The PDK used here is IHP SG13G2 with a modified .lib file: the timing, capacitance and power values were changed, while the .lef, .gds and wire RC files are unchanged. All results below are for the modified .lib, and differ from what the original PDK gives.

File: src/rtl/exec_pkg.sv
// exec_pkg: shared ALU/condition codes, cc layout, reset cc value and buffer states.
package exec_pkg;
   typedef enum logic [1:0] {ALU_ADD, ALU_SUB, ALU_AND, ALU_XOR} alu_fun_e;
   typedef enum logic [3:0] {C_ALW, C_LE, C_L, C_E, C_NE, C_GE, C_G} ifun_e;
   typedef enum logic [1:0] {EMPTY, ONE, TWO} state_e;
   localparam int CC_ZF = 2;
   localparam int CC_SF = 1;
   localparam int CC_OF = 0;
   localparam logic [2:0] CC_RESET = 3'b100;
endpackage

File: src/rtl/cc_eval.sv
// cc_eval: next flags from the ALU beat and condition from the current cc.
// Overflow tracking is enabled by defining EXEC_CC_OVF_EN.
module cc_eval
   import exec_pkg::*;
#(
   parameter int WIDTH = 64
) (
   input  logic [WIDTH-1:0] alu_a,
   input  logic [WIDTH-1:0] alu_b,
   input  logic [WIDTH-1:0] alu_res,
   input  logic [1:0]       alu_fun,
   input  logic [3:0]       ifun,
   input  logic [2:0]       cc,
   output logic [2:0]       cc_next,
   output logic             cnd
);
`ifdef EXEC_CC_OVF_EN
   localparam logic OVF_EN = 1'b1;
`else
   localparam logic OVF_EN = 1'b0;
`endif
   logic sa, sb, sr, raw_of, lt, zf;
   assign sa = alu_a[WIDTH-1];
   assign sb = alu_b[WIDTH-1];
   assign sr = alu_res[WIDTH-1];
   assign raw_of = (alu_fun == ALU_ADD) ? (sa == sb) && (sr != sa) :
                   (alu_fun == ALU_SUB) ? (sa != sb) && (sr != sb) : 1'b0;
   assign cc_next = {alu_res == '0, sr, OVF_EN && raw_of};
   // without overflow tracking the signed conditions collapse to SF alone
   assign lt = cc[CC_SF] ^ (OVF_EN && cc[CC_OF]);
   assign zf = cc[CC_ZF];
   always_comb begin
      cnd = 1'b0;
      case (ifun)
         C_ALW:   cnd = 1'b1;
         C_LE:    cnd = lt | zf;
         C_L:     cnd = lt;
         C_E:     cnd = zf;
         C_NE:    cnd = ~zf;
         C_GE:    cnd = ~lt;
         C_G:     cnd = ~lt & ~zf;
         default: cnd = 1'b0;
      endcase
   end
endmodule

File: src/rtl/exec_cc_stage.sv
// exec_cc_stage: execute-stage result/condition register with a 2-entry skid buffer.
// Head entry drives the outputs directly; EXEC_CC_OVF_EN enables OF in cc_eval.
module exec_cc_stage
   import exec_pkg::*;
#(
   parameter int WIDTH = 64,
   parameter int DEPTH = 2
) (
   input  logic             clk,
   input  logic             rst_n,
   input  logic             in_valid,
   output logic             in_ready,
   input  logic [WIDTH-1:0] alu_a,
   input  logic [WIDTH-1:0] alu_b,
   input  logic [WIDTH-1:0] alu_res,
   input  logic [1:0]       alu_fun,
   input  logic [3:0]       ifun,
   input  logic             set_cc,
   input  logic             bubble,
   input  logic             out_ready,
   output logic             out_valid,
   output logic [WIDTH-1:0] out_res,
   output logic             out_cnd,
   output logic [2:0]       cc
);
   if (DEPTH != 2) begin : g_depth
      $error("exec_cc_stage supports DEPTH=2 only");
   end
   state_e state, state_nx;
   logic acc, emit, cnd, sk_cnd, new_cnd;
   logic [2:0] cc_nx;
   logic [WIDTH-1:0] sk_res, new_res;
   cc_eval #(.WIDTH(WIDTH)) u_cc (
      .alu_a(alu_a), .alu_b(alu_b), .alu_res(alu_res), .alu_fun(alu_fun),
      .ifun(ifun), .cc(cc), .cc_next(cc_nx), .cnd(cnd)
   );
   assign in_ready = state != TWO;
   assign out_valid = state != EMPTY;
   assign acc = in_valid && in_ready;
   assign emit = out_valid && out_ready;
   assign new_res = bubble ? '0 : alu_res;
   assign new_cnd = !bubble && cnd;
   always_comb begin
      state_nx = state;
      if (acc && !emit) state_nx = (state == EMPTY) ? ONE : TWO;
      else if (!acc && emit) state_nx = (state == TWO) ? ONE : EMPTY;
   end
   always_ff @(posedge clk or negedge rst_n)
      if (!rst_n) state <= EMPTY;
      else state <= state_nx;
   always_ff @(posedge clk or negedge rst_n) begin
      if (!rst_n) begin
         out_res <= '0;
         out_cnd <= 1'b0;
         sk_res  <= '0;
         sk_cnd  <= 1'b0;
         cc      <= CC_RESET;
      end else begin
         if (acc && set_cc && !bubble) cc <= cc_nx;
         // head takes the new beat when it is free or draining this cycle
         if ((state == EMPTY && acc) || (state == ONE && acc && emit)) begin
            out_res <= new_res;
            out_cnd <= new_cnd;
         end else if (state == TWO && emit) begin
            out_res <= sk_res;
            out_cnd <= sk_cnd;
         end
         if (state == ONE && acc && !emit) begin
            sk_res <= new_res;
            sk_cnd <= new_cnd;
         end
      end
   end
endmodule

File: config.mk
export PLATFORM = ihp-sg13g2
export DESIGN_NAME = exec_cc_stage
export DESIGN_NICKNAME = d
export VERILOG_FILES = /design/src/rtl/exec_pkg.sv /design/src/rtl/cc_eval.sv /design/src/rtl/exec_cc_stage.sv
export SDC_FILE = /design/constraint.sdc
export NUM_CORES = 1
export LEC_CHECK = 0
export BUFFER_PORTS_ARGS = -buffer_cell sg13g2_buf_1
export CAP_MARGIN = 20
export CORE_MARGIN = 25
export CORE_UTILIZATION = 46
export CTS_CLUSTER_SIZE = 7
export DETAILED_ROUTE_END_ITERATION = 6
export LIB_FILES = /design/modified/sg13g2_stdcell_typ_1p20V_25C.lib
export PLACE_DENSITY = 0.84
export SYNTH_ARGS = -nofsm -noshare
export SYNTH_HDL_FRONTEND = slang
export SYNTH_HIERARCHICAL = 1
export SYNTH_SLANG_ARGS = --single-unit
File: constraint.sdc
create_clock -name clk -period 0.8 [get_ports clk]
set_input_delay 0.16 -clock clk [delete_from_list [all_inputs] [get_ports clk]]
set_output_delay 0.16 -clock clk [all_outputs]
set_load 0.05 [all_outputs]
File: ihp-sg13g2_excerpts/config.mk
# Some lines of ihp-sg13g2/config.mk
# A value set with ?= is a default, which the design's own settings replace.
export DONT_USE_CELLS += \
sg13g2_lgcp_1 \
sg13g2_sighold \
sg13g2_slgcp_1 \
sg13g2_dfrbp_2
export CORE_MARGIN ?= 17.5
export PLACE_DENSITY ?= 0.65
export MIN_ROUTING_LAYER    ?= Metal2
export MAX_ROUTING_LAYER    ?= Metal5
File: ihp-sg13g2_excerpts/tech.lef
# Some lines of ihp-sg13g2/lef/sg13g2_tech.lef
LAYER Metal1
  TYPE ROUTING ;
  DIRECTION HORIZONTAL ;
  PITCH 0.42 ;
  WIDTH 0.16 ;
END Metal1
LAYER Metal2
  TYPE ROUTING ;
  DIRECTION VERTICAL ;
  PITCH 0.48 ;
  WIDTH 0.20 ;
END Metal2
LAYER Metal3
  TYPE ROUTING ;
  DIRECTION HORIZONTAL ;
  PITCH 0.42 ;
  WIDTH 0.20 ;
END Metal3
LAYER Metal4
  TYPE ROUTING ;
  DIRECTION VERTICAL ;
  PITCH 0.48 ;
  WIDTH 0.20 ;
END Metal4
LAYER Metal5
  TYPE ROUTING ;
  DIRECTION HORIZONTAL ;
  PITCH 0.42 ;
  WIDTH 0.20 ;
END Metal5
# Some lines of ihp-sg13g2/lef/sg13g2_stdcell.lef
SITE CoreSite
  CLASS CORE ;
  SIZE 0.48 BY 3.78 ;
END CoreSite
File: ihp-sg13g2_excerpts/setRC.tcl
# Some lines of ihp-sg13g2/setRC.tcl
# kohm/um and pF/um, for estimates until the routed wires are extracted.
set_layer_rc -layer Metal2 -resistance 2.53519E-03 -capacitance 1.69121E-04
set_layer_rc -layer Metal3 -resistance 1.54329E-03 -capacitance 1.82832E-04
set_layer_rc -layer Metal4 -resistance 6.31424E-04 -capacitance 1.66454E-04
set_layer_rc -layer Metal5 -resistance 6.84051E-04 -capacitance 8.57431E-05
set_wire_rc -signal -resistance 2.07259E-03 -capacitance 1.73072E-04
set_wire_rc -clock -resistance 2.48603E-03 -capacitance 1.44812E-04
File: ihp-sg13g2_excerpts/modified/cells.lib
/* modified .lib: these are not the original PDK's values */
/* An excerpt, not the whole library; the values are the modified ones that the flow read. It holds,
   for a selection of cell families, the type with the most instances after synthesis of run 1. Some
   cells of the worst setup path after synthesis of run 1 are included. Some of that path's arcs
   have their delay table, with only the index points near the path's slews and loads. Of an arc's
   conditions, only those that set its delay on the path are kept. The other tables are samples, cut
   to their first index points. Other cells, attributes and tables are omitted. */
/* /design/modified/sg13g2_stdcell_typ_1p20V_25C.lib (modified) */
library (sg13g2_stdcell_typ_1p20V_25C) {
  delay_model : table_lookup;
  capacitive_load_unit (1,pf);
  leakage_power_unit : "1pW";
  time_unit : "1ns";
  voltage_unit : "1V";
  nom_voltage : 1.2;
  power_lut_template (POWER_7x7ds1) {
    variable_1 : input_transition_time;
    variable_2 : total_output_net_capacitance;
  }
  lu_table_template (TIMING_DELAY_7x7ds1) {
    variable_1 : input_net_transition;
    variable_2 : total_output_net_capacitance;
  }
  power_lut_template (passive_POWER_7x1ds1) {
    variable_1 : input_transition_time;
  }
  cell (sg13g2_a221oi_1) {
    area : 14.5152;
    pin (Y) {
      direction : "output";
      function : "!((A1*A2)+(B1*B2)+C1)";
      timing () {
        related_pin : "A1";
        timing_sense : negative_unate;
        timing_type : combinational;
        when : "(A2 * !B1 * !B2 * !C1)";
        cell_fall (TIMING_DELAY_7x7ds1) {
          index_1 ("0.0186, 0.0966, 0.174");
          index_2 ("0.001, 0.0234");
          values ( \
            "0.0425883, 0.125663", \
            "0.0725675, 0.160624", \
            "0.0927268, 0.192577" \
          );
        }
      }
    }
    pin (A1) {
      direction : "input";
      capacitance : 0.00261056;
    }
    pin (A2) {
      direction : "input";
      capacitance : 0.00264217;
    }
    pin (B1) {
      direction : "input";
      capacitance : 0.00257359;
    }
    pin (B2) {
      direction : "input";
      capacitance : 0.00265812;
    }
    pin (C1) {
      direction : "input";
      capacitance : 0.00251319;
    }
  }
  cell (sg13g2_a22oi_1) {
    area : 10.8486;
    cell_leakage_power : 108.315;
    pin (Y) {
      direction : "output";
      function : "!((A1*A2)+(B1*B2))";
    }
    pin (A1) {
      direction : "input";
      capacitance : 0.00273118;
    }
    pin (A2) {
      direction : "input";
      capacitance : 0.00272421;
    }
    pin (B1) {
      direction : "input";
      capacitance : 0.00267333;
    }
    pin (B2) {
      direction : "input";
      capacitance : 0.00265354;
    }
  }
  cell (sg13g2_and4_1) {
    area : 14.5152;
    cell_leakage_power : 185.329;
    pin (X) {
      direction : "output";
      function : "(A*B*C*D)";
      timing () {
        related_pin : "A";
        timing_sense : positive_unate;
        timing_type : combinational;
        cell_rise (TIMING_DELAY_7x7ds1) {
          index_1 ("0.0186, 0.0966, 0.174");
          index_2 ("0.001, 0.0234, 0.039");
          values ( \
            "0.0955777, 0.165186, 0.203463", \
            "0.120842, 0.191027, 0.229236", \
            "0.141477, 0.212432, 0.250895" \
          );
        }
      }
    }
    pin (A) {
      direction : "input";
      capacitance : 0.00199061;
    }
    pin (B) {
      direction : "input";
      capacitance : 0.00209646;
    }
    pin (C) {
      direction : "input";
      capacitance : 0.0020926;
    }
    pin (D) {
      direction : "input";
      capacitance : 0.00209929;
    }
  }
  cell (sg13g2_buf_8) {
    area : 23.5872;
    cell_leakage_power : 519.518;
    pin (X) {
      direction : "output";
      function : "A";
      timing () {
        related_pin : "A";
        timing_sense : positive_unate;
        timing_type : combinational;
        cell_rise (TIMING_DELAY_7x7ds1) {
          index_1 ("0.0186, 0.0966, 0.174");
          index_2 ("0.001, 0.1872, 0.312");
          values ( \
            "0.0413441, 0.0952461, 0.127708", \
            "0.0693221, 0.124094, 0.156446", \
            "0.0875242, 0.143749, 0.176031" \
          );
        }
      }
    }
    pin (A) {
      direction : "input";
      capacitance : 0.00728091;
    }
  }
  cell (sg13g2_dfrbpq_1) {
    area : 48.9888;
    cell_leakage_power : 342.046;
    pin (Q) {
      direction : "output";
      function : "IQ";
      timing () {
        related_pin : "CLK";
        timing_sense : non_unate;
        timing_type : rising_edge;
        cell_rise (TIMING_DELAY_7x7ds1) {
          index_1 ("0.0186, 0.0966, 0.174");
          index_2 ("0.039, 0.0648, 0.108");
          values ( \
            "0.166869, 0.212147, 0.287459", \
            "0.190974, 0.236027, 0.311388", \
            "0.207063, 0.252108, 0.327446" \
          );
        }
      }
    }
    pin (CLK) {
      direction : "input";
      capacitance : 0.00252041;
      internal_power () {
        rise_power (passive_POWER_7x1ds1) {
          index_1 ("0.0186, 0.0966");
          values ( \
            "0.0152446, 0.0147115" \
          );
        }
      }
    }
    pin (D) {
      direction : "input";
      capacitance : 0.00129185;
    }
    pin (RESET_B) {
      direction : "input";
      capacitance : 0.00462886;
    }
    ff (IQ,IQN) {
      clear : "RESET_B'";
      clocked_on : "CLK";
      next_state : "D";
    }
  }
  cell (sg13g2_inv_1) {
    area : 5.4432;
    cell_leakage_power : 63.0032;
    pin (Y) {
      direction : "output";
      function : "!(A)";
      timing () {
        related_pin : "A";
        timing_sense : negative_unate;
        timing_type : combinational;
        cell_rise (TIMING_DELAY_7x7ds1) {
          index_1 ("0.0186, 0.0966, 0.174");
          index_2 ("0.001, 0.0234, 0.039");
          values ( \
            "0.0158348, 0.0653706, 0.0986655", \
            "0.0306717, 0.0980818, 0.132703", \
            "0.0380837, 0.123993, 0.162652" \
          );
        }
      }
    }
    pin (A) {
      direction : "input";
      capacitance : 0.00318287;
    }
  }
  cell (sg13g2_mux2_1) {
    area : 18.144;
    cell_leakage_power : 275.9;
    pin (X) {
      direction : "output";
      function : "(!S*A0)+(S*A1)";
      timing () {
        related_pin : "A0";
        timing_sense : positive_unate;
        timing_type : combinational;
        cell_rise (TIMING_DELAY_7x7ds1) {
          index_1 ("0.0186, 0.0966");
          index_2 ("0.001, 0.0234, 0.039");
          values ( \
            "0.043547, 0.0824729, 0.10694", \
            "0.0631221, 0.102231, 0.126752" \
          );
        }
      }
      internal_power () {
        related_pin : "S";
        rise_power (POWER_7x7ds1) {
          index_1 ("0.0186, 0.0966");
          index_2 ("0.001, 0.0234");
          values ( \
            "0.0111644, 0.0116326", \
            "0.0110521, 0.0114965" \
          );
        }
      }
    }
    pin (A0) {
      direction : "input";
      capacitance : 0.00258591;
    }
    pin (A1) {
      direction : "input";
      capacitance : 0.00268269;
    }
    pin (S) {
      direction : "input";
      capacitance : 0.00469679;
    }
  }
  cell (sg13g2_nand4_1) {
    area : 10.8864;
    cell_leakage_power : 65.9317;
    pin (Y) {
      direction : "output";
      function : "!(A*B*C*D)";
      timing () {
        related_pin : "A";
        timing_sense : negative_unate;
        timing_type : combinational;
        cell_rise (TIMING_DELAY_7x7ds1) {
          index_1 ("0.0186, 0.0966, 0.174");
          index_2 ("0.001, 0.0234");
          values ( \
            "0.0223486, 0.074417", \
            "0.0430707, 0.109878", \
            "0.0533587, 0.138157" \
          );
        }
      }
    }
    pin (A) {
      direction : "input";
      capacitance : 0.00261264;
    }
    pin (B) {
      direction : "input";
      capacitance : 0.00273941;
    }
    pin (C) {
      direction : "input";
      capacitance : 0.00275645;
    }
    pin (D) {
      direction : "input";
      capacitance : 0.0027294;
    }
  }
  cell (sg13g2_nor2b_1) {
    area : 9.072;
    cell_leakage_power : 101.601;
    pin (Y) {
      direction : "output";
      function : "!(A+!B_N)";
      timing () {
        related_pin : "B_N";
        timing_sense : positive_unate;
        timing_type : combinational;
        cell_rise (TIMING_DELAY_7x7ds1) {
          index_1 ("0.0186, 0.0966");
          index_2 ("0.001, 0.0234");
          values ( \
            "0.0747662, 0.211327", \
            "0.109646, 0.246464" \
          );
        }
      }
      internal_power () {
        related_pin : "B_N";
        rise_power (POWER_7x7ds1) {
          index_1 ("0.0186, 0.0966");
          index_2 ("0.001, 0.0234, 0.039");
          values ( \
            "0.00397291, 0.00412521, 0.00411434", \
            "0.0038822, 0.00407714, 0.00416244" \
          );
        }
      }
    }
    pin (A) {
      direction : "input";
      capacitance : 0.0026896;
    }
    pin (B_N) {
      direction : "input";
      capacitance : 0.00208466;
    }
  }
  cell (sg13g2_o21ai_1) {
    area : 9.072;
    cell_leakage_power : 102.578;
    pin (Y) {
      direction : "output";
      function : "!((A1+A2)*B1)";
      timing () {
        related_pin : "A1";
        timing_sense : negative_unate;
        timing_type : combinational;
        cell_rise (TIMING_DELAY_7x7ds1) {
          index_1 ("0.0186, 0.0966");
          index_2 ("0.001, 0.0234");
          values ( \
            "0.05481, 0.183374", \
            "0.0781856, 0.209946" \
          );
        }
      }
    }
    pin (A1) {
      direction : "input";
      capacitance : 0.00421444;
    }
    pin (A2) {
      direction : "input";
      capacitance : 0.00417575;
    }
    pin (B1) {
      direction : "input";
      capacitance : 0.00401204;
    }
  }
  cell (sg13g2_or2_1) {
    area : 9.072;
    cell_leakage_power : 71.2349;
    pin (X) {
      direction : "output";
      function : "(A+B)";
      timing () {
        related_pin : "A";
        timing_sense : positive_unate;
        timing_type : combinational;
        cell_rise (TIMING_DELAY_7x7ds1) {
          index_1 ("0.0186, 0.0966, 0.174");
          index_2 ("0.001, 0.0234, 0.039");
          values ( \
            "0.0417114, 0.0905323, 0.122673", \
            "0.0692125, 0.118421, 0.1506", \
            "0.0869478, 0.136799, 0.168949" \
          );
        }
      }
    }
    pin (A) {
      direction : "input";
      capacitance : 0.00234531;
    }
    pin (B) {
      direction : "input";
      capacitance : 0.00218226;
    }
  }
  cell (sg13g2_tielo) {
    area : 7.2576;
    cell_leakage_power : 37.0227;
    pin (L_LO) {
      direction : "output";
      function : "0";
    }
  }
  cell (sg13g2_xor2_1) {
    area : 14.5152;
    cell_leakage_power : 101.649;
    pin (X) {
      direction : "output";
      function : "(A^B)";
      timing () {
        related_pin : "A";
        timing_sense : positive_unate;
        timing_type : combinational;
        when : "!B";
        cell_rise (TIMING_DELAY_7x7ds1) {
          index_1 ("0.0966, 0.174");
          index_2 ("0.001, 0.0234, 0.039");
          values ( \
            "0.110876, 0.246666, 0.339154", \
            "0.136284, 0.271429, 0.363736" \
          );
        }
      }
    }
    pin (A) {
      direction : "input";
      capacitance : 0.00597508;
    }
    pin (B) {
      direction : "input";
      capacitance : 0.00534103;
    }
  }
}
The following results are with the modified .lib, not the original.
# --- Use of the excerpt's cells after synthesis of run 1 ---
synth_cells_by_type:
  columns: ["cell_type", "count", "area_um2"]
  rows:
  - ["mux2_1", 198, 3592.5]
  - ["dfrbpq_1", 135, 6613.5]
  - ["nor2b_1", 65, 589.7]
  - ["buf_8", 15, 353.8]
  - ["inv_1", 7, 38.1]
  - ["nand4_1", 4, 43.5]
  - ["a22oi_1", 2, 21.7]
  - ["o21ai_1", 2, 18.1]
  - ["or2_1", 2, 18.1]
  - ["a221oi_1", 1, 14.5]
  - ["and4_1", 1, 14.5]
  - ["xor2_1", 1, 14.5]
  - ["tielo", 1, 7.3]
  - ["types not in the excerpt (14)", 48, 584.2]
  - ["total", 482, 11924.2]

# --- Cell delays on the worst setup path before layout of run 1 ---
# OpenSTA, ideal clock, no wires.
synth_launch:
  path_type: "reg2reg"
  launch_clock_arrival_ns: 0.0000
synth_path_arcs:
  columns: ["cell_type", "pins", "edge_in_out", "input_slew_ns", "load_pF", "cell_delay_ns", "t_out_ns"]
  rows:
  - ["dfrbpq_1", "CLK -> Q", "rise -> rise", 0.0000, 0.0663, 0.2091, 0.2091]
  - ["xor2_1", "A -> X", "rise -> rise", 0.1733, 0.0026, 0.1456, 0.3548]
  - ["a221oi_1", "A1 -> Y", "rise -> fall", 0.0644, 0.0026, 0.0664, 0.4212]
  - ["nor2_1", "B -> Y", "fall -> rise", 0.0616, 0.0021, 0.0572, 0.4783]
  - ["nor2b_1", "B_N -> Y", "rise -> rise", 0.0469, 0.0054, 0.1140, 0.5923]
  - ["mux2_1", "A0 -> X", "rise -> rise", 0.0684, 0.0013, 0.0565, 0.6488]
synth_path_end:
  arrival_ns: 0.6488
  required_time_ns: 0.7283
  setup_slack_ns: 0.0795

The following results are with the modified .lib, not the original.
==> results of run 1 <==
## worst max-delay path: cells and delay by family, from the launching register on
| kind | cells | cell delay, ns |
|---|---|---|
| compound gates | 3 | 0.27 |
| flops | 1 | 0.13 |
| mux | 1 | 0.07 |
| simple gates | 2 | 0.20 |
## cell usage after synthesis
cell	instances	area, um^2
nand4_1	4	43.5
nor3_2	1	16.3
buf_1	7	50.8
and4_1	1	14.5
mux2_1	198	3590
or2_1	2	18.1
nor4_2	9	196
a221oi_1	1	14.5
a21o_1	1	12.7
buf_2	10	90.7
nand3b_1	1	12.7
buf_4	3	43.5
o21ai_1	2	18.1
nand2b_1	1	9.07
inv_1	7	38.1
nor4_1	8	87.1
nand2b_2	1	14.5
nand3_1	1	9.07
buf_8	15	354
tielo	1	7.26
dfrbpq_1	135	6610
nor2b_1	65	590
a21oi_1	2	18.1
nor2_1	2	14.5
a22oi_1	2	21.7
xor2_1	1	14.5
nor3_1	1	9.07
## power by group
group	internal, uW	switching (uW)
logic	2110	2210
registers	15400	510
clock network	7640	2220
## through the flow
stage | power, uW | area [um^2] | setup TNS (ns) | hold WS (ns)
global placement | 20100 | 13600 | -0.399 | 0.181
finish | 30100 | 15300 | 0 | 0.0914
CTS | 30200 | 15200 | 0 | 0.0791
floorplan | 19100 | 11900 | 0 | 0.175
detailed placement | 20300 | 13600 | -1.11 | 0.181
global route | 30900 | 15300 | -0.103 | 0.0937
## final cells by class
cell class,instances,area [um^2],share of cell area
tie cells,1,7.26,0.000476
flip-flops and latches,135,6610,0.434
clock buffers,56,1570,0.103
inverters,7,38.1,0.00250
multi-input cells,304,4770,0.313
repair buffers,299,2260,0.148
## layer usage
metal   up-vias  wire length [um]  global-route usage
Metal1     2469                 -                   -
Metal2     2236             15100               0.213
Metal3       56             11100               0.116
Metal4        0               363             0.00108
Metal5        -                 0                   0
## cell families after synthesis
kind of cell	Yosys count	share of synthesized area
compound gates	8	0.00715
xor+xnor	1	0.00122
buf+inv	42	0.0484
flops	135	0.555
mux	198	0.301
other cells	1	0.000609
simple gates	97	0.0867
## final timing paths
path	startpoint	to	slack (ns)	depth (start not counted)
worst max-delay path	cc[1]$_DFFE_PN0P_	out_cnd$_DFFE_PN0P_	0.06	6
worst min-delay path	out_ready	state[1]$_DFFE_PN0P_	0.09	3
worst max register to register	cc[1]$_DFFE_PN0P_	out_cnd$_DFFE_PN0P_	0.06	6
worst min register to register	sk_res[15]$_DFFE_PN0P_	sk_res[15]$_DFFE_PN0P_	0.18	1
max in group asynchronous	rst_n	sk_res[60]$_DFFE_PN0P_	0.36	3
min in group asynchronous	rst_n	out_res[8]$_DFFE_PN0P_	0.22	2
## registers in the layout (all words and copies together) (netlist names)
| signal | count |
|---|---|
| out_cnd | 1 |
| sk_cnd | 1 |
| cc | 3 |
| sk_res | 64 |
| out_res | 64 |
| state | 2 |
## layout by cell type, fill, tap and decap left out, drive strengths merged
cell type,netlist,final
buf,35,355
mux2,198,198
dfrbpq,135,135
nor2b,65,65
nor4,17,17
inv,7,7
nand4,4,4
or2,2,2
a21oi,2,2
o21ai,2,2
a22oi,2,2
nor2,2,2
nand2b,2,2
nor3,2,2
nand3b,1,1
nand3,1,1
and4,1,1
xor2,1,1
a21o,1,1
a221oi,1,1
tielo,1,1
## repair_timing
| item | 4_1_cts | 5_1_grt |
|---|---|---|
| gates resized for setup | 2 | 5 |
| setup endpoints to repair | 1 | 14 |
| pin swaps | 0 | 2 |
==> metrics.txt, run 1 <==
TritonCTS clock tree=built; ANT cells=0; Seq/Total Area, Yosys=0.555; slowest stage delay, CP=0.14 ns; num rows=42; hold_buf cts=0; DR WL/cell=33.1 um; non-filler instance count after layout=802; status=finished with violations; total CTS buffers=49; Post-Synthesis Cells=482; first drt pass iteration count=4; total global routing overflow=0; first-pass GRT wire length=40.1 mm; placed instance count=746; fraction of layout cells with a size suffix above 1=0.147; post-synth cell types=27; crit path kind=reg -> reg; fin crit period=0.740 ns; Finished Core Util=0.599; maximum clock insertion buffer count=3; CP startpoint kind=flip-flop; synthesized area=11,900 um^2; vias in the first global route=5,259; DRT Wirelength=26.6 mm; VDD IR max=18.3 mV; Die H=211 um; slew of the pin with the lowest slew margin=0.219 ns; PwrDens=1980 nW/um^2; Placer Congestion=0.545; Starting Density=0.468; Worst Path Required=0.97 ns; setup repair bufs after CTS=0; Avg Inst Size Synth=24.7 um^2; Lkg Pwr=0.521 uW; CP max stage cell=nor2b_1; pins over their fanout limit=1; Synthesized Nets=686; Arr. time, crit path=0.91 ns; Crit Path Max Fanout=5; Slew Viols, Final=0; pre-CTS setup slack=-0.251 ns; final setup vio count=0; HP Class=in -> reg; largest net degree at the start of global routing=17; Max-Cap Viols=0; worst setup margin=0.0603 ns; vias after detailed routing=4,761; DIE WIDTH=211 um; skew final=0.00256 ns; H-tree depth=5; DRC errors left=0; final worst path period share=0.925; io pins=274; Area Overhead vs Synth=27.9%; clock root cell=buf_8; Sink Count=135; fmax=1350 MHz; Hold Vio Cnt, Final=0; failing checks=max-fanout violations; antenna violations before repair=0; Layout Nets=1,001; CP Capture Type=flip-flop; worst-skew pair later-pin latency=0.24 ns; tap cells=0; number of I/O port buffers=143; synthesized flop and latch total=135; DRC marker count from the first detailed-route iteration=218; DP HPWL=21.3 mm; worst relative slew slack=0.913; Cell Chain, Critical Path=o21ai_1 > a21o_1 > a221oi_1 > nor2_1 > nor2b_1 > mux2_1; synth warn=4; vias per cell=5.94; core area=25,500 um^2; total track usage=0.0798; Worst-path clk slew=0.02 ns; Post-DRT Antenna Nets=0; Die ar.=44,500 um^2; Fillers=1,247
No activity file was read; power rests on OpenSTA's default activity.
==> run 2, diff against run 1 <==
Settings changed: CAP_MARGIN 20 to 10, CORE_UTILIZATION 46 to 45, PLACE_DENSITY 0.84 to 0.83, SYNTH_HIERARCHICAL 1 to not set.
The following results are with the modified .lib, not the original.
==> run 2 against run 1 <==
  * Clock power hardly changed
  * Final cell count is 17% higher
  * Clock skew is 0.0014 ns higher
  * The flow still finishes with violations (max-fanout violations)
  * Global-route usage is 0.33 points lower
  * Register-to-register slack hardly changed
  * Worst hold slack worse by 0.021 ns
  * Power is 2.3% lower
  * Combinational power is 9.5% lower
  * Flip-flop and latch count is 1 lower
  * Fmax is 1.0% lower
  * Via count is 12% higher
  * Area after synthesis is 3.4% lower
==> metrics.txt, run 2 <==
clock root cell=buf_8; tap cells=0 (unchanged); failing checks=max-fanout violations; worst-skew pair later-pin latency=0.24 ns (about the same); H-tree depth=5 (unchanged); Placer Congestion=0.540 (-0.90%); pins over their fanout limit=1 (unchanged); Die ar.=44,100 um^2 (-0.93%); maximum clock insertion buffer count=3 (unchanged); fmax=1340 MHz (-1.0%); simple logic cell fraction of the synthesized area=0.158 (+0.0709); HP Class=in -> reg; Starting Density=0.467 (-0.00192); Layout Nets=1,142 (+14%); Synthesized Nets=828 (+21%); slew of the pin with the lowest slew margin=0.205 ns (-0.0142 ns); DR WL/cell=27.1 um (-18%); Synth area leaders=dfrbpq_1 57%, nand2_1 12%, mux2_1 11%; fin crit period=0.747 ns (+0.00759 ns); VDD IR max=37.4 mV (+100%); commonest cells after routing, fill and taps aside=245 x buf_1, 195 x nand2_1, 133 x dfrbpq_1; top cell family by delay on the critical path=flip-flops; final setup vio count=0 (unchanged); Synth top area share=0.570 (+0.0150); skew final=0.00398 ns (+0.00142 ns); DP HPWL=19.9 mm (-6.4%); synthesized area=11,500 um^2 (-3.4%); DRC marker count from the first detailed-route iteration=282 (+29%); PwrDens=1980 nW/um^2 (+0.44%); count leader, synth=nand2_1; slowest stage delay, CP=0.15 ns (about the same); Post-DRT Antenna Nets=0 (unchanged); non-filler instance count after layout=942 (+17%); top flop regs=out_res: 64 flops, sk_res: 64 flops; first drt pass iteration count=4 (unchanged); num rows=41 (-2.4%); synthesized flop and latch total=134 (-0.74%); antenna violations before repair=0 (unchanged); core area=24,700 um^2 (-3.0%); synth warn=1 (-3); setup TNS=0 ns (unchanged); multiplexer share of the synthesized area=0.105 (-0.196); total global routing overflow=0 (unchanged); vias in the first global route=5,511 (+4.8%); leading area contributor after synthesis=dfrbpq_1; commonest non-fill, non-tap cell in the layout=buf_1; total CTS buffers=49 (unchanged); Compound-Gate Fraction of Synth Area=0.110 (+0.103); largest net degree at the start of global routing=17 (unchanged); io pins=274 (unchanged); fraction of layout cells with a size suffix above 1=0.135 (-0.0123); Sink Count=134 (-0.74%); vias per cell=5.68 (-4.3%); Hold Vio Cnt, Final=0 (unchanged); final worst path period share=0.934 (+0.00949); Critical path buffers and inverters=1 (+1); Avg Inst Size Synth=18.5 um^2 (-25%); XOR/XNOR Fraction of Synth Area=0 (-0.00122); DRC errors left=0 (unchanged); CP Capture Type=output port; Max-Cap Viols=0 (unchanged); ANT cells=0 (unchanged); Post-Synthesis Cells=624 (+29%); DIE WIDTH=210 um (-0.47%); vias after detailed routing=5,353 (+12%); CP max stage cell=dfrbpq_1; Post-synth top flop=dfrbpq_1; Arr. time, crit path=0.59 ns (-0.32 ns); total track usage=0.0765 (-0.00334); Crit Path Max Fanout=6 (+1); Die H=210 um (-0.47%); DRT Wirelength=25.5 mm (-4.0%); Placed Area=13,200 um^2 (-3.2%); Lkg Pwr=0.489 uW (-6.2%); Cell Chain, Critical Path=nand2b_1 > buf_2; TritonCTS clock tree=built; worst relative slew slack=0.918 (+0.00568); Worst Path Required=0.64 ns (-0.33 ns); largest family of logic cells by synthesized area=simple AND/OR/NAND/NOR gates; Seq/Total Area, Yosys=0.570 (+0.0150); CP startpoint kind=flip-flop; status=finished with violations; first-pass GRT wire length=38.7 mm (-3.6%); Area Overhead vs Synth=28.7%; Slew Viols, Final=0 (unchanged); placed instance count=881 (+18%); Worst-path clk slew=0.02 ns (about the same); number of I/O port buffers=142 (-0.70%); crit path kind=reg -> out; Final Instance Area=14,800 um^2 (-2.8%); most frequent cells after synthesis=195 x nand2_1, 134 x dfrbpq_1, 132 x o21ai_1, 67 x mux2_1, 17 x nor4_1; post-synth cell types=24 (-11%)
## run 2: cell count changes after synthesis, sizes merged, moves of 3 or more
cell | before | now
mux2 | 198 | 67
nand2 | 0 | 197
nor2b | 65 | 3
inv | 7 | 2
buf | 35 | 48
a21oi | 2 | 5
o21ai | 2 | 132
## run 2: kinds of logic (layout without fill, tap and decap cells)
group	count (synthesis)	after routing
and+or+nand+nor	233	233
AOI/OAI and AO/OA	139	139
DFF	134	134
muxes	67	67
buffers and inverters	50	368
other	1	1
## run 2: final cells by class
class	instances	area, um^2
flip-flops and latches	134	6570
inverters	2	10.9
fillers	1255	9870
clock buffers	55	1560
repair buffers	311	2380
tie cells	1	7.26
multi-input cells	439	4310
## run 2: layer usage
layer   track usage  up-vias  wire, um
Metal1            -     2869         -
Metal3        0.116       89     10800
Metal5            0        -         0
Metal4            0        0       447
Metal2        0.199     2395     14300
## run 2: worst paths after layout
path,startpoint,to,slack [ns],cells after the start
setup reg to reg,state[1]$_DFFE_PN0P_,out_res[14]$_DFFE_PN0P_,0.06,7
max in group asynchronous,rst_n,sk_res[9]$_DFFE_PN0P_,0.41,4
hold reg to reg,sk_res[34]$_DFFE_PN0P_,sk_res[34]$_DFFE_PN0P_,0.18,2
min in group asynchronous,rst_n,out_res[38]$_DFFE_PN0P_,0.22,3
setup / recovery,state[1]$_DFFE_PN0P_,in_ready,0.05,2
hold / removal,alu_res[2],out_res[2]$_DFFE_PN0P_,0.07,3
## run 2: repair_timing
item,CTS,global route
hold buffers,0,0
setup buffers,2,4
endpoints found under the setup margin,8,63
hold endpoints to repair,0,0
gates resized for setup,1,9
pin swaps,0,4
## run 2: power by group
group          internal (uW)  switching, uW
Clock                   7610           2230
Combinational           1480           2430
Sequential             15200            458
## run 2: worst register-to-register path, stage by stage (launching register included)
cell and delay (ns):
dfrbpq_1 0.15, nand3b_1 0.10, buf_2 0.09, buf_2 0.06, buf_2 0.10, mux2_1 0.09
nand2_1 0.04, o21ai_1 0.03
## run 2: through the flow
step / setup WS (ns) / total power (uW) / hold WS, ns / util
after floorplan: 0.0970 / 18400 / 0.174 / -
final: 0.0527 / 29400 / 0.0704 / 0.601
after global placement: -0.197 / 19500 / 0.180 / 0.534
after global routing: -0.00189 / 30300 / 0.0665 / 0.601
after detailed placement: -0.205 / 19600 / 0.183 / 0.534
after CTS: 0.00617 / 29500 / 0.0552 / 0.598
